===== src/rtl/led_ctl_multi.sv =====
// Purpose: UART-fed LED controller with a byte parser, four display modes and a tick prescaler.
// Latency: a byte accepted at edge k updates the display reg at k and reaches led_o at k+2.
// Backpressure: none; one byte is taken per rising edge of rx_data_rdy and nothing stalls the UART.
//
// Ports:
//   clk_rx        receive-domain clock
//   rst_clk_rx_n  asynchronous active-low reset
//   btn_clk_rx    debounced button, synchronous to clk_rx
//   rx_data       received byte, valid while rx_data_rdy is high
//   rx_data_rdy   byte-ready strobe; only its rising edge is acted on
//   led_o         registered LED drive, LED_W bits
//   mode_o        registered current mode (0 direct, 1 blink, 2 rotate, 3 hold)
//
// Build option: define LED_CTL_ACTIVE_LOW_EN for active-low LED drive
// (led_o is the inverse of the pipeline register and resets to all ones).
module led_ctl_multi #(
    parameter int LED_W    = 8,
    parameter int TICK_DIV = 25000000
) (
    input  logic             clk_rx,
    input  logic             rst_clk_rx_n,
    input  logic             btn_clk_rx,
    input  logic [7:0]       rx_data,
    input  logic             rx_data_rdy,
    output logic [LED_W-1:0] led_o,
    output logic [1:0]       mode_o
);

    localparam int                CNT_W    = $clog2(TICK_DIV);
    localparam logic [CNT_W-1:0]  CNT_MAX  = CNT_W'(TICK_DIV - 1);
    localparam logic [7:0]        CMD_MODE = 8'h4D;  // 'M': next byte is a mode argument

`ifdef LED_CTL_ACTIVE_LOW_EN
    localparam logic [LED_W-1:0] LED_RST = '1;
`else
    localparam logic [LED_W-1:0] LED_RST = '0;
`endif

    typedef enum logic {
        PS_IDLE = 1'b0,
        PS_ARG  = 1'b1
    } ps_t;

    ps_t              ps_q, ps_d;
    logic             old_rdy;
    logic             byte_acc;
    logic             disp_ld;
    logic             mode_ld;
    logic [LED_W-1:0] disp_q;
    logic [LED_W-1:0] disp_shift;
    logic [LED_W-1:0] rot_q;
    logic [LED_W-1:0] pipe_q;
    logic [LED_W-1:0] pipe_d;
    logic [LED_W-1:0] led_drv;
    logic [1:0]       mode_q;
    logic [CNT_W-1:0] cnt_q;
    logic             tick;
    logic             phase_q;

    // A level held high on rx_data_rdy yields exactly one byte.
    assign byte_acc = rx_data_rdy & ~old_rdy;

    // New data enters at the LSB; the oldest byte drops off the MSB.
    generate
        if (LED_W == 8) begin : g_load
            assign disp_shift = rx_data;
        end else begin : g_shift
            assign disp_shift = {disp_q[LED_W-9:0], rx_data};
        end
    endgenerate

    // Parser: 'M' in IDLE arms the argument slot; in ARG every byte
    // (including 'M') is consumed as the mode argument.
    always_comb begin
        ps_d    = ps_q;
        disp_ld = 1'b0;
        mode_ld = 1'b0;
        if (byte_acc) begin
            case (ps_q)
                PS_IDLE: begin
                    if (rx_data == CMD_MODE) ps_d = PS_ARG;
                    else                     disp_ld = 1'b1;
                end
                PS_ARG: begin
                    mode_ld = 1'b1;
                    ps_d    = PS_IDLE;
                end
                default: ps_d = PS_IDLE;
            endcase
        end
    end

    always_ff @(posedge clk_rx or negedge rst_clk_rx_n) begin
        if (!rst_clk_rx_n) begin
            ps_q    <= PS_IDLE;
            old_rdy <= 1'b0;
        end else begin
            ps_q    <= ps_d;
            old_rdy <= rx_data_rdy;
        end
    end

    // Free-running prescaler; mode changes never disturb it.
    assign tick = (cnt_q == CNT_MAX);

    always_ff @(posedge clk_rx or negedge rst_clk_rx_n) begin
        if (!rst_clk_rx_n) begin
            cnt_q   <= '0;
            phase_q <= 1'b0;
        end else begin
            cnt_q   <= tick ? '0 : cnt_q + 1'b1;
            phase_q <= phase_q ^ tick;
        end
    end

    // Display, mode and rotate registers. A reload of the rotate register
    // (new data, or selecting rotate mode) takes priority over a tick.
    always_ff @(posedge clk_rx or negedge rst_clk_rx_n) begin
        if (!rst_clk_rx_n) begin
            disp_q <= '0;
            mode_q <= 2'd0;
            rot_q  <= '0;
        end else begin
            if (disp_ld) disp_q <= disp_shift;
            if (mode_ld) mode_q <= rx_data[1:0];

            if (disp_ld)
                rot_q <= disp_shift;
            else if (mode_ld && rx_data[1:0] == 2'd2)
                rot_q <= disp_q;
            else if (mode_q == 2'd2 && tick && !btn_clk_rx)
                rot_q <= {rot_q[LED_W-2:0], rot_q[LED_W-1]};
        end
    end

    // Per-mode pipeline value; hold mode simply recirculates.
    always_comb begin
        pipe_d = pipe_q;
        case (mode_q)
            2'd0: pipe_d = btn_clk_rx
                         ? disp_q ^ {disp_q[LED_W/2-1:0], disp_q[LED_W-1:LED_W/2]}
                         : disp_q;
            2'd1: pipe_d = (btn_clk_rx || phase_q) ? disp_q : '0;
            2'd2: pipe_d = rot_q;
            default: pipe_d = pipe_q;
        endcase
    end

`ifdef LED_CTL_ACTIVE_LOW_EN
    assign led_drv = ~pipe_q;
`else
    assign led_drv = pipe_q;
`endif

    always_ff @(posedge clk_rx or negedge rst_clk_rx_n) begin
        if (!rst_clk_rx_n) begin
            pipe_q <= '0;
            led_o  <= LED_RST;
            mode_o <= 2'd0;
        end else begin
            pipe_q <= pipe_d;
            led_o  <= led_drv;
            mode_o <= mode_q;
        end
    end

endmodule


===== config.mk =====
export PLATFORM = asap7
export DESIGN_NAME = led_ctl_multi
export DESIGN_NICKNAME = d
export VERILOG_FILES = /design/src/rtl/led_ctl_multi.sv
export SDC_FILE = /design/constraint.sdc
export NUM_CORES = 1
export LEC_CHECK = 0
export BUFFER_PORTS_ARGS = -buffer_cell BUFx2_ASAP7_75t_R
export CAP_MARGIN = 0
export CORE_MARGIN = 1
export CORE_UTILIZATION = 60
export CORNER = WC
export DETAILED_ROUTE_END_ITERATION = 7
export PLACE_DENSITY = 0.81
export SLEW_MARGIN = 10
export SYNTH_ARGS = -nofsm -noshare
export SYNTH_HDL_FRONTEND = slang
export SYNTH_SLANG_ARGS = --single-unit

===== constraint.sdc =====
# times in ps, capacitances in fF
create_clock -name clk_rx -period 675 [get_ports clk_rx]
set_clock_uncertainty 15 [all_clocks]
set_input_delay 67.5 -clock clk_rx [delete_from_list [all_inputs] [get_ports clk_rx]]
set_output_delay 67.5 -clock clk_rx [all_outputs]
set_load 1 [all_outputs]

==> impl_metrics.py, run 1 <==
metrics = {
    "outcome": {
        "status": "complete, no violations",
    },
    "routing": {
        "vias": 2742,
        "wl_m3_um": 329,
        "wl_m4_um": 69,
        "wire_per_inst_um": 1.49,
        "drc": 0,
        "antenna_left": 0,
        "routed_wl_um": 662,
        "drtPass1Iterations": 3,
        "drtIter0Drc": 95,
        "drt-m2-wl_um": 248,
        "avgViaCountPerCell": 6.18,
    },
    "power_and_ir_drop": {
        "powerDensity_nw_per_um2": 4020,
        "p_leak_nw": 479,
        "vdd_drop_max_mv": 1.21,
    },
    "die": {
        "ios": 22,
        "die_area_um2": 113,
        "floorplan.rows": 31,
        "die_x_um": 10.6,
        "core_area_um2": 71.9,
        "fp.dieH_um": 10.6,
        "initial_core_util_pct": 62.2,
    },
    "global_routing": {
        "grt_max_degree": 49,
        "grt_usage_pct": 7.77,
        "grt_overflow_total": 0,
        "grt_pass1_wl_mm": 1.13,
        "grt_pass1_vias": 2570,
    },
    "synthesis": {
        "post-synth-top-count-cell": "DFFASRHQNx1",
        "syn-mean-instance-area_um2": 0.162,
        "async_flop_share_pct": 100,
        "synth_common_cells": "DFFASRHQNx1 (64), INVx1 (29), AND2x2 (18), AO21x1 (18), AOI21x1 (18)",
        "post_synth_num_cell_types": 24,
        "yosysSeqAreaShare_pct": 54.2,
        "synth_top_cells_by_area": "DFFASRHQNx1 (54%), AOI21x1 (4.7%), OA21x2 (3.7%)",
        "ys_warn_count": 1,
        "yosysTopAreaCell": "DFFASRHQNx1",
        "synth-seq-cells": 64,
        "synth_top_area_share_pct": 54.2,
        "synthCells": 276,
        "netlist_area_um2": 44.7,
        "ys.flop_type": "DFFASRHQNx1",
    },
    "run": {
        "max_cap_viol_count": 0,
    },
    "setup_path": {
        "cp_slowest_stage_delay_ps": 124,
        "crit_type": "reg2reg",
        "path_common_cell": "OR4x1",
        "crit_required_ps": 726,
        "cp_slowest_cell": "DFFASRHQNx1",
        "crit_chain": "OR5x1 > OR4x1 > OR4x1 > OR4x1 > XOR2x2 > AND2x2",
        "rrSetupSlack_ps": 84,
        "r2r.worst_path.cells": 6,
        "worstPathMaxFanout": 7,
        "endpoint_kind": "flip-flop",
        "r2r_end": "cnt_q[24]$_DFF_PN0_",
        "r2r_start": "cnt_q[0]$_DFF_PN0_",
        "cp-start-kind": "flip-flop",
        "worstPathArrival_ps": 642,
    },
    "sta": {
        "min_period_ps": 591,
        "finalSetupViolCount": 0,
        "fin_crit_sh_pct": 87.6,
        "whs_ps": 5.81,
        "final_hold_viol_count": 0,
        "tightest_slew_ps": 214,
        "rsz0062_at_grt": "no",
        "slew_headroom_pct": 33.0,
        "tns_ps": 0,
        "finalMaxSlewViolations": 0,
        "max_freq_mhz": 1690,
    },
    "clocking": {
        "cts-root-buf": "BUFx2",
        "clk_path_buf_depth": 2,
        "clk_pin_slew_ps": 53,
        "htree_levels": 3,
        "post_cts_resized": 0,
        "cts_sinks": 64,
        "clock_latency_ps": 94,
        "tritoncts": "built",
        "cts_buffers": 9,
    },
    "placement": {
        "numPortBuffers": 21,
        "gp_congestion": 0.532,
        "hpwl_um": 493,
    },
    "worst_hold_path": {
        "hold_class": "in2async",
    },
    "layout": {
        "area_delta_synth_final_pct": 18.4,
        "layout.nets": 389,
        "antenna_cells": 0,
        "drive_gt1_share_pct": 29.6,
    },
}
[cells in the final DEF, fill, tap and decap left out, types with 3 or more instances in the layout]
cell         instances
NOR2x1               9
XOR2x2              10
OR3x1               10
TIEHIx1             64
AOI21x1             18
OA21x2              16
OA211x2              8
AND4x1               3
OR2x2                4
BUFx2               40
XNOR2x2              8
AND3x1              10
NAND2x1             16
AND2x2              18
AO21x1              18
OAI21x1             13
INVx1               29
OR4x1               10
DFFASRHQNx1         64
[state kept, by name, indices dropped and copies added, names as in the netlist]
signal   cells
rot_q        8
disp_q       8
led_o        8
old_rdy      1
mode_o       2
mode_q       2
ps_q         1
cnt_q       25
phase_q      1
led_drv      8
[report_power, final]
| part | total, mW | switching [mW] | internal (mW) |
|---|---|---|---|
| Sequential | 0.102 | 0.0118 | 0.0897 |
| Clock | 0.0607 | 0.0311 | 0.0296 |
| Combinational | 0.0507 | 0.0231 | 0.0273 |
[how the worst max path moves through the flow]
stage | depth (start not counted) | slack, ps | from | to
2_1_floorplan | 6 | 113 | cnt_q[0]$_DFF_PN0_ | cnt_q[24]$_DFF_PN0_
3_3_place_gp | 6 | 99 | cnt_q[0]$_DFF_PN0_ | cnt_q[24]$_DFF_PN0_
3_5_place_dp | 6 | 94 | cnt_q[0]$_DFF_PN0_ | cnt_q[24]$_DFF_PN0_
4_1_cts | 6 | 88 | cnt_q[0]$_DFF_PN0_ | cnt_q[24]$_DFF_PN0_
5_1_grt | 6 | 75 | cnt_q[0]$_DFF_PN0_ | cnt_q[24]$_DFF_PN0_
6_report | 6 | 84 | cnt_q[0]$_DFF_PN0_ | cnt_q[24]$_DFF_PN0_
[kinds of logic after synthesis]
kind of cell	after synthesis	synth area share [%]
buf+inv	34	3.65
flops	64	54.2
compound gates	75	18.3
simple gates	84	17.3
xor+xnor	18	6.45
other cells	1	0.0978
[final cells by class]
| type | instances | area, µm² |
|---|---|---|
| flip-flops and latches | 64 | 24.3 |
| fillers | 358 | 18.9 |
| multi-input cells | 177 | 18.8 |
| tie cells | 64 | 2.80 |
| repair buffers | 32 | 2.35 |
| well taps | 62 | 1.81 |
| clock buffers | 13 | 1.41 |
| inverters | 29 | 1.27 |
| clock inverters | 3 | 0.248 |
[metrics by stage]
step,setup slack (ps),power (mW),utilization [%],cell area (µm²),instances
finish,83.5,0.213,73.7,52.9,444
global route,74.9,0.221,73.7,52.9,444
CTS,87.8,0.214,73.7,52.9,444
detailed placement,94.3,0.154,70.3,50.5,418
global placement,98.8,0.153,70.3,50.5,418
floorplan,113,0.141,-,47.5,339
[timing repair]
item,CTS,global route
hold endpoints to repair,57,0
setup buffers,0,0
hold buffers,10,0
[layer usage]
layer  global-route usage, %  share of wire, %  up-vias
M1                         -                 -     1073
M2                      18.2                37     1505
M3                      15.0                50      149
M4                      2.63                10       15
M5                      2.66               2.3        0
M6                         0                 0        0
M7                         0                 0        -
[critical path: cells and delay by family, from the launching register on]
family / cells / cell delay (ps)
and+or+nand+nor: 5 / 373
DFF: 1 / 124
xor gates and xnor gates: 1 / 52
Note: power is estimated with default switching activity, not from simulation.
==> run 2, diff against run 1 <==
--- a/config.mk
+++ b/config.mk
@@ -10,8 +10,10 @@
 export CORE_MARGIN = 1
 export CORE_UTILIZATION = 60
 export CORNER = WC
+export CTS_CLUSTER_SIZE = 30
 export DETAILED_ROUTE_END_ITERATION = 7
 export PLACE_DENSITY = 0.81
+export REMOVE_ABC_BUFFERS = 1
 export SLEW_MARGIN = 10
 export SYNTH_ARGS = -nofsm -noshare
 export SYNTH_HDL_FRONTEND = slang
==> impl_metrics.py, run 2 (synthesis gave the netlist of run 1 again) <==
metrics = {
    "outcome": {
        "status": "complete, no violations",
    },
    "die": {
        "floorplan.rows": 31,
        "die_area_um2": 113,
        "ios": 22,
        "fp.dieH_um": 10.6,
        "core_area_um2": 71.9,
        "die_x_um": 10.6,
        "initial_core_util_pct": 62.2,
    },
    "setup_path": {
        "endpoint_kind": "flip-flop",
        "path_delay_family": "simple AND/OR/NAND/NOR gates",
        "cp_slowest_stage_delay_ps": 124,
        "cp_slowest_cell": "DFFASRHQNx1",
        "path_common_cell": "OR4x1",
        "worstPathMaxFanout": 7,
        "crit_required_ps": 727,
        "worstPathArrival_ps": 639,
        "cp-start-kind": "flip-flop",
        "crit_type": "reg2reg",
        "crit_chain": "OR5x1 > OR4x1 > OR4x1 > OR4x1 > XOR2x2 > AND2x2",
        "critPathBufInv": 0,
    },
    "power_and_ir_drop": {
        "intPower_mw": 0.149,
        "powerDensity_nw_per_um2": 4050,
        "p_comb_share_pct": 23.8,
        "vdd_drop_max_mv": 1.39,
        "p_switching_mw": 0.0645,
        "p_total_mw": 0.214,
        "sw_frac_of_total_pct": 30.1,
        "p_leak_nw": 479,
        "p_clk_share_pct": 28.8,
        "pwr-share-seq_pct": 47.5,
    },
    "clocking": {
        "htree_levels": 3,
        "cts-root-buf": "BUFx2",
        "post_cts_resized": 0,
        "tritoncts": "built",
        "cts_setup_buffers": 0,
        "cts_buffers": 9,
        "clk_path_buf_depth": 2,
        "cts_sinks": 64,
        "clock_latency_ps": 93,
        "clk_pin_slew_ps": 52,
    },
    "sta": {
        "final_hold_viol_count": 0,
        "min_period_ps": 588,
        "max_freq_mhz": 1700,
        "tns_ps": 0,
        "fin_crit_sh_pct": 87.1,
        "finalSetupViolCount": 0,
        "finalMaxSlewViolations": 0,
        "rsz0062_at_grt": "no",
        "slew_headroom_pct": 34.7,
        "tightest_slew_ps": 209,
    },
    "global_routing": {
        "grt_usage_pct": 7.84,
        "grt.m4_usage_pct": 2.81,
        "use_m2_pct": 18.4,
        "grt_pass1_wl_mm": 1.14,
        "top_usage_layer": "M2",
        "grt_max_degree": 47,
        "grt_overflow_total": 0,
        "grt_pass1_vias": 2609,
        "grt_use_m3_pct": 15.3,
    },
    "layout": {
        "area_delta_synth_final_pct": 18.4,
        "fin_cells": 444,
        "regMostFlops": "cnt_q",
        "multiInputGateArea_um2": 18.8,
        "drive_gt1_share_pct": 29.6,
        "layout.nets": 389,
        "antenna_cells": 0,
        "nFillCells": 379,
        "largest_reg_flops": 25,
        "most-common-layout-cells": "DFFASRHQNx1 (64), TIEHIx1 (64), BUFx2 (41), INVx1 (29)",
        "seqCellArea_um2": 24.3,
    },
    "routing": {
        "antenna_left": 0,
        "avgViaCountPerCell": 6.28,
        "wire_per_inst_um": 1.49,
        "drc": 0,
        "routed_wl_um": 662,
        "vias": 2788,
        "drtIter0Drc": 89,
        "drtPass1Iterations": 4,
    },
    "placement": {
        "gp_congestion": 0.524,
        "hpwl_um": 492,
        "numPortBuffers": 21,
        "dp_cells": 418,
    },
    "worst_hold_path": {
        "hold_class": "in2async",
    },
    "run": {
        "max_cap_viol_count": 0,
    },
}
run 2: layout make-up:
type | count | share of cell area [%]
Sequential cell | 64 | 45.8
Multi-Input combinational cell | 177 | 35.5
Tie cell | 64 | 5.28
Timing Repair Buffer | 32 | 4.43
Tap cell | 62 | 3.41
Clock buffer | 15 | 3.08
Inverter | 29 | 2.39
Clock inverter | 1 | 0.138
run 2: repair_timing:
action / 4_1_cts / 5_1_grt
endpoints found under the hold margin: 54 / 0
hold buffers: 10 / 0
setup endpoints to repair: 0 / 0
run 2: layer usage:
metal	wire length [µm]	up-vias
M1	-	1073
M2	262	1569
M3	328	135
M4	59	11
M5	11	0
M6	0	0
M7	0	-
run 2: final timing paths:
kind	startpoint	end	slack, ps	depth (start not counted)
worst min-delay path	rst_clk_rx_n	cnt_q[11]$_DFF_PN0_	8	2
worst max register to register	cnt_q[0]$_DFF_PN0_	cnt_q[24]$_DFF_PN0_	87	6
min in group clk_rx	rx_data[2]	disp_q[2]$_DFFE_PN0P_	15	4
worst max-delay path	cnt_q[0]$_DFF_PN0_	cnt_q[24]$_DFF_PN0_	87	6
max in group asynchronous	rst_clk_rx_n	led_drv[5]$_DFFE_PN0P_	462	3
worst min register to register	led_drv[5]$_DFFE_PN0P_	led_o[5]$_DFF_PN0_	59	1
run 2: through the flow:
stage               hold slack (ps)  worst slack (ps)  area (µm²)  utilization, %
floorplan                      24.3               113        47.1               -
global placement               66.8              98.5        50.5            70.3
detailed placement             67.8              94.7        50.5            70.3
CTS                            11.1              89.8        53.0            73.7
global route                   7.76              79.4        53.0            73.7
finish                         8.09              87.4        53.0            73.7
run 2: worst register-to-register path: cells and delay by family, from the launching register on:
| kind | cells | stage delay (ps) |
|---|---|---|
| and+or+nand+nor | 5 | 374 |
| DFF | 1 | 124 |
| xor gates and xnor gates | 1 | 51 |
run 2: power groups by stage:
stage | Sequential, mW | Clock (mW) | Combinational, mW
finish | 0.102 | 0.0616 | 0.0510
global route | 0.103 | 0.0648 | 0.0544
CTS | 0.102 | 0.0619 | 0.0512
detailed placement | 0.104 | 0 | 0.0504
global placement | 0.104 | 0 | 0.0494
floorplan | 0.102 | 0 | 0.0388
==> run 3, diff against run 2 <==
--- a/config.mk
+++ b/config.mk
@@ -5,13 +5,13 @@
 export SDC_FILE = /design/constraint.sdc
 export NUM_CORES = 1
 export LEC_CHECK = 0
-export BUFFER_PORTS_ARGS = -buffer_cell BUFx2_ASAP7_75t_R
 export CAP_MARGIN = 0
 export CORE_MARGIN = 1
-export CORE_UTILIZATION = 60
+export CORE_UTILIZATION = 63
 export CORNER = WC
 export CTS_CLUSTER_SIZE = 30
 export DETAILED_ROUTE_END_ITERATION = 7
+export DONT_BUFFER_PORTS = 1
 export PLACE_DENSITY = 0.81
 export REMOVE_ABC_BUFFERS = 1
 export SLEW_MARGIN = 10
==> impl_metrics.py, run 3 (synthesis gave the netlist of run 1 again) <==
metrics = {
    "outcome": {
        "status": "complete, no violations",
    },
    "worst_hold_path": {
        "hold_class": "in2reg",
        "min_from": "rx_data_rdy",
        "hold_path_end": "ps_q$_DFFE_PN0P_",
        "hold_depth": 2,
    },
    "routing": {
        "drtIter0Drc": 83,
        "wl_m4_um": 73,
        "drtPass1Iterations": 3,
        "vias": 2812,
        "antenna_left": 0,
        "routed_wl_um": 698,
        "wl_m3_um": 354,
        "drc": 0,
        "wire_per_inst_um": 1.61,
        "avgViaCountPerCell": 6.48,
        "drt-m2-wl_um": 251,
    },
    "clocking": {
        "cts_setup_buffers": 0,
        "cts_hold_buf": 24,
        "cts_buffers": 9,
        "clk_path_buf_depth": 2,
        "clock_latency_ps": 91,
        "tritoncts": "built",
        "htree_levels": 3,
        "cts_sinks": 64,
        "clk_pin_slew_ps": 44,
        "cts-root-buf": "BUFx2",
    },
    "sta": {
        "max_freq_mhz": 1690,
        "finalMaxSlewViolations": 0,
        "rsz0062_at_grt": "no",
        "final_hold_viol_count": 0,
        "tightest_slew_ps": 205,
        "finalSetupViolCount": 0,
        "fin_crit_sh_pct": 87.9,
        "min_period_ps": 593,
        "setup_ws_ps": 81.8,
        "tns_ps": 0,
        "slew_headroom_pct": 35.9,
    },
    "setup_path": {
        "r2r_end": "cnt_q[24]$_DFF_PN0_",
        "critPathBufInv": 0,
        "crit_chain": "OR5x1 > OR4x1 > OR4x1 > OR4x1 > XOR2x2 > AND2x2",
        "rrSetupSlack_ps": 82,
        "cp-start-kind": "flip-flop",
        "r2r_start": "cnt_q[0]$_DFF_PN0_",
        "path_depth": 6,
        "path_delay_family": "simple AND/OR/NAND/NOR gates",
        "worstPathMaxFanout": 7,
        "crit_required_ps": 724,
        "endpoint_kind": "flip-flop",
        "crit_type": "reg2reg",
        "cp_slowest_cell": "DFFASRHQNx1",
        "r2r.worst_path.cells": 6,
        "path_common_cell": "OR4x1",
        "worstPathArrival_ps": 642,
        "cp_slowest_stage_delay_ps": 124,
    },
    "die": {
        "core_area_um2": 67.8,
        "initial_core_util_pct": 66.0,
        "die_area_um2": 109,
        "fp.dieH_um": 10.4,
        "floorplan.rows": 30,
        "die_x_um": 10.4,
        "ios": 22,
    },
    "power_and_ir_drop": {
        "powerDensity_nw_per_um2": 3810,
        "vdd_drop_max_mv": 1.07,
        "p_leak_nw": 472,
    },
    "layout": {
        "most-common-layout-cells": "DFFASRHQNx1 (64), TIEHIx1 (64), BUFx2 (35), INVx1 (29)",
        "largest_reg_flops": 25,
        "layout.nets": 383,
        "area_delta_synth_final_pct": 16.9,
        "final_core_util_pct": 77.1,
        "nFillCells": 320,
        "finish.instance_area_um2": 52.3,
        "antenna_cells": 0,
        "regMostFlops": "cnt_q",
        "drive_gt1_share_pct": 28.1,
    },
    "global_routing": {
        "grt_pass1_vias": 2571,
        "grt_max_degree": 49,
        "grt_pass1_wl_mm": 1.17,
        "grt_overflow_total": 0,
        "grt_usage_pct": 8.28,
    },
    "placement": {
        "pre_cts_ws_ps": 91.0,
        "hpwl_um": 479,
        "placed_area_um2": 48.9,
        "numPortBuffers": 0,
        "gp_congestion": 0.518,
    },
    "run": {
        "max_cap_viol_count": 0,
    },
}
run 3: cell count changes in the layout (fill, tap and decap cells not counted), sizes merged:
cell  change
INV       -1
BUF       -7
run 3: how the worst max path moves through the flow:
stage          slack [ps]                from                   to
3_5_place_dp           91  cnt_q[0]$_DFF_PN0_  cnt_q[24]$_DFF_PN0_
2_1_floorplan         113  cnt_q[0]$_DFF_PN0_  cnt_q[24]$_DFF_PN0_
6_report               82  cnt_q[0]$_DFF_PN0_  cnt_q[24]$_DFF_PN0_
3_3_place_gp           99  cnt_q[0]$_DFF_PN0_  cnt_q[24]$_DFF_PN0_
4_1_cts                86  cnt_q[0]$_DFF_PN0_  cnt_q[24]$_DFF_PN0_
5_1_grt                74  cnt_q[0]$_DFF_PN0_  cnt_q[24]$_DFF_PN0_
run 3: layout make-up:
type                       instances  area (µm²)  area share, %
tie                               64        2.80           5.36
clock buffer                      14        1.33           2.54
tap                               60        1.75           3.35
inverter                          29        1.27           2.43
sequential                        64        24.3           46.4
multi-input combinational        177        18.8           36.0
timing repair buffer              26        2.07           3.96
run 3: per-layer routing:
layer	track usage (%)	up-vias	share of wire (%)
M2	19.3	1578	36
M7	0	-	0
M1	-	1059	-
M5	3.07	0	2.7
M4	2.70	18	10
M6	0	0	0
M3	15.9	157	51
run 3: metrics by stage:
step           hold WS [ps]  total power [mW]  cells
6_report               6.38             0.199    434
5_1_grt               0.451             0.206    434
4_1_cts               0.567             0.200    432
3_5_place_dp           25.7             0.146    394
3_3_place_gp           25.8             0.144    394
2_1_floorplan          24.3             0.141    334
run 3: report_power, final:
group	internal, mW	switching (mW)	leakage [nW]
Clock	0.0243	0.0276	20.3
Combinational	0.0235	0.0219	305
Sequential	0.0897	0.0118	147
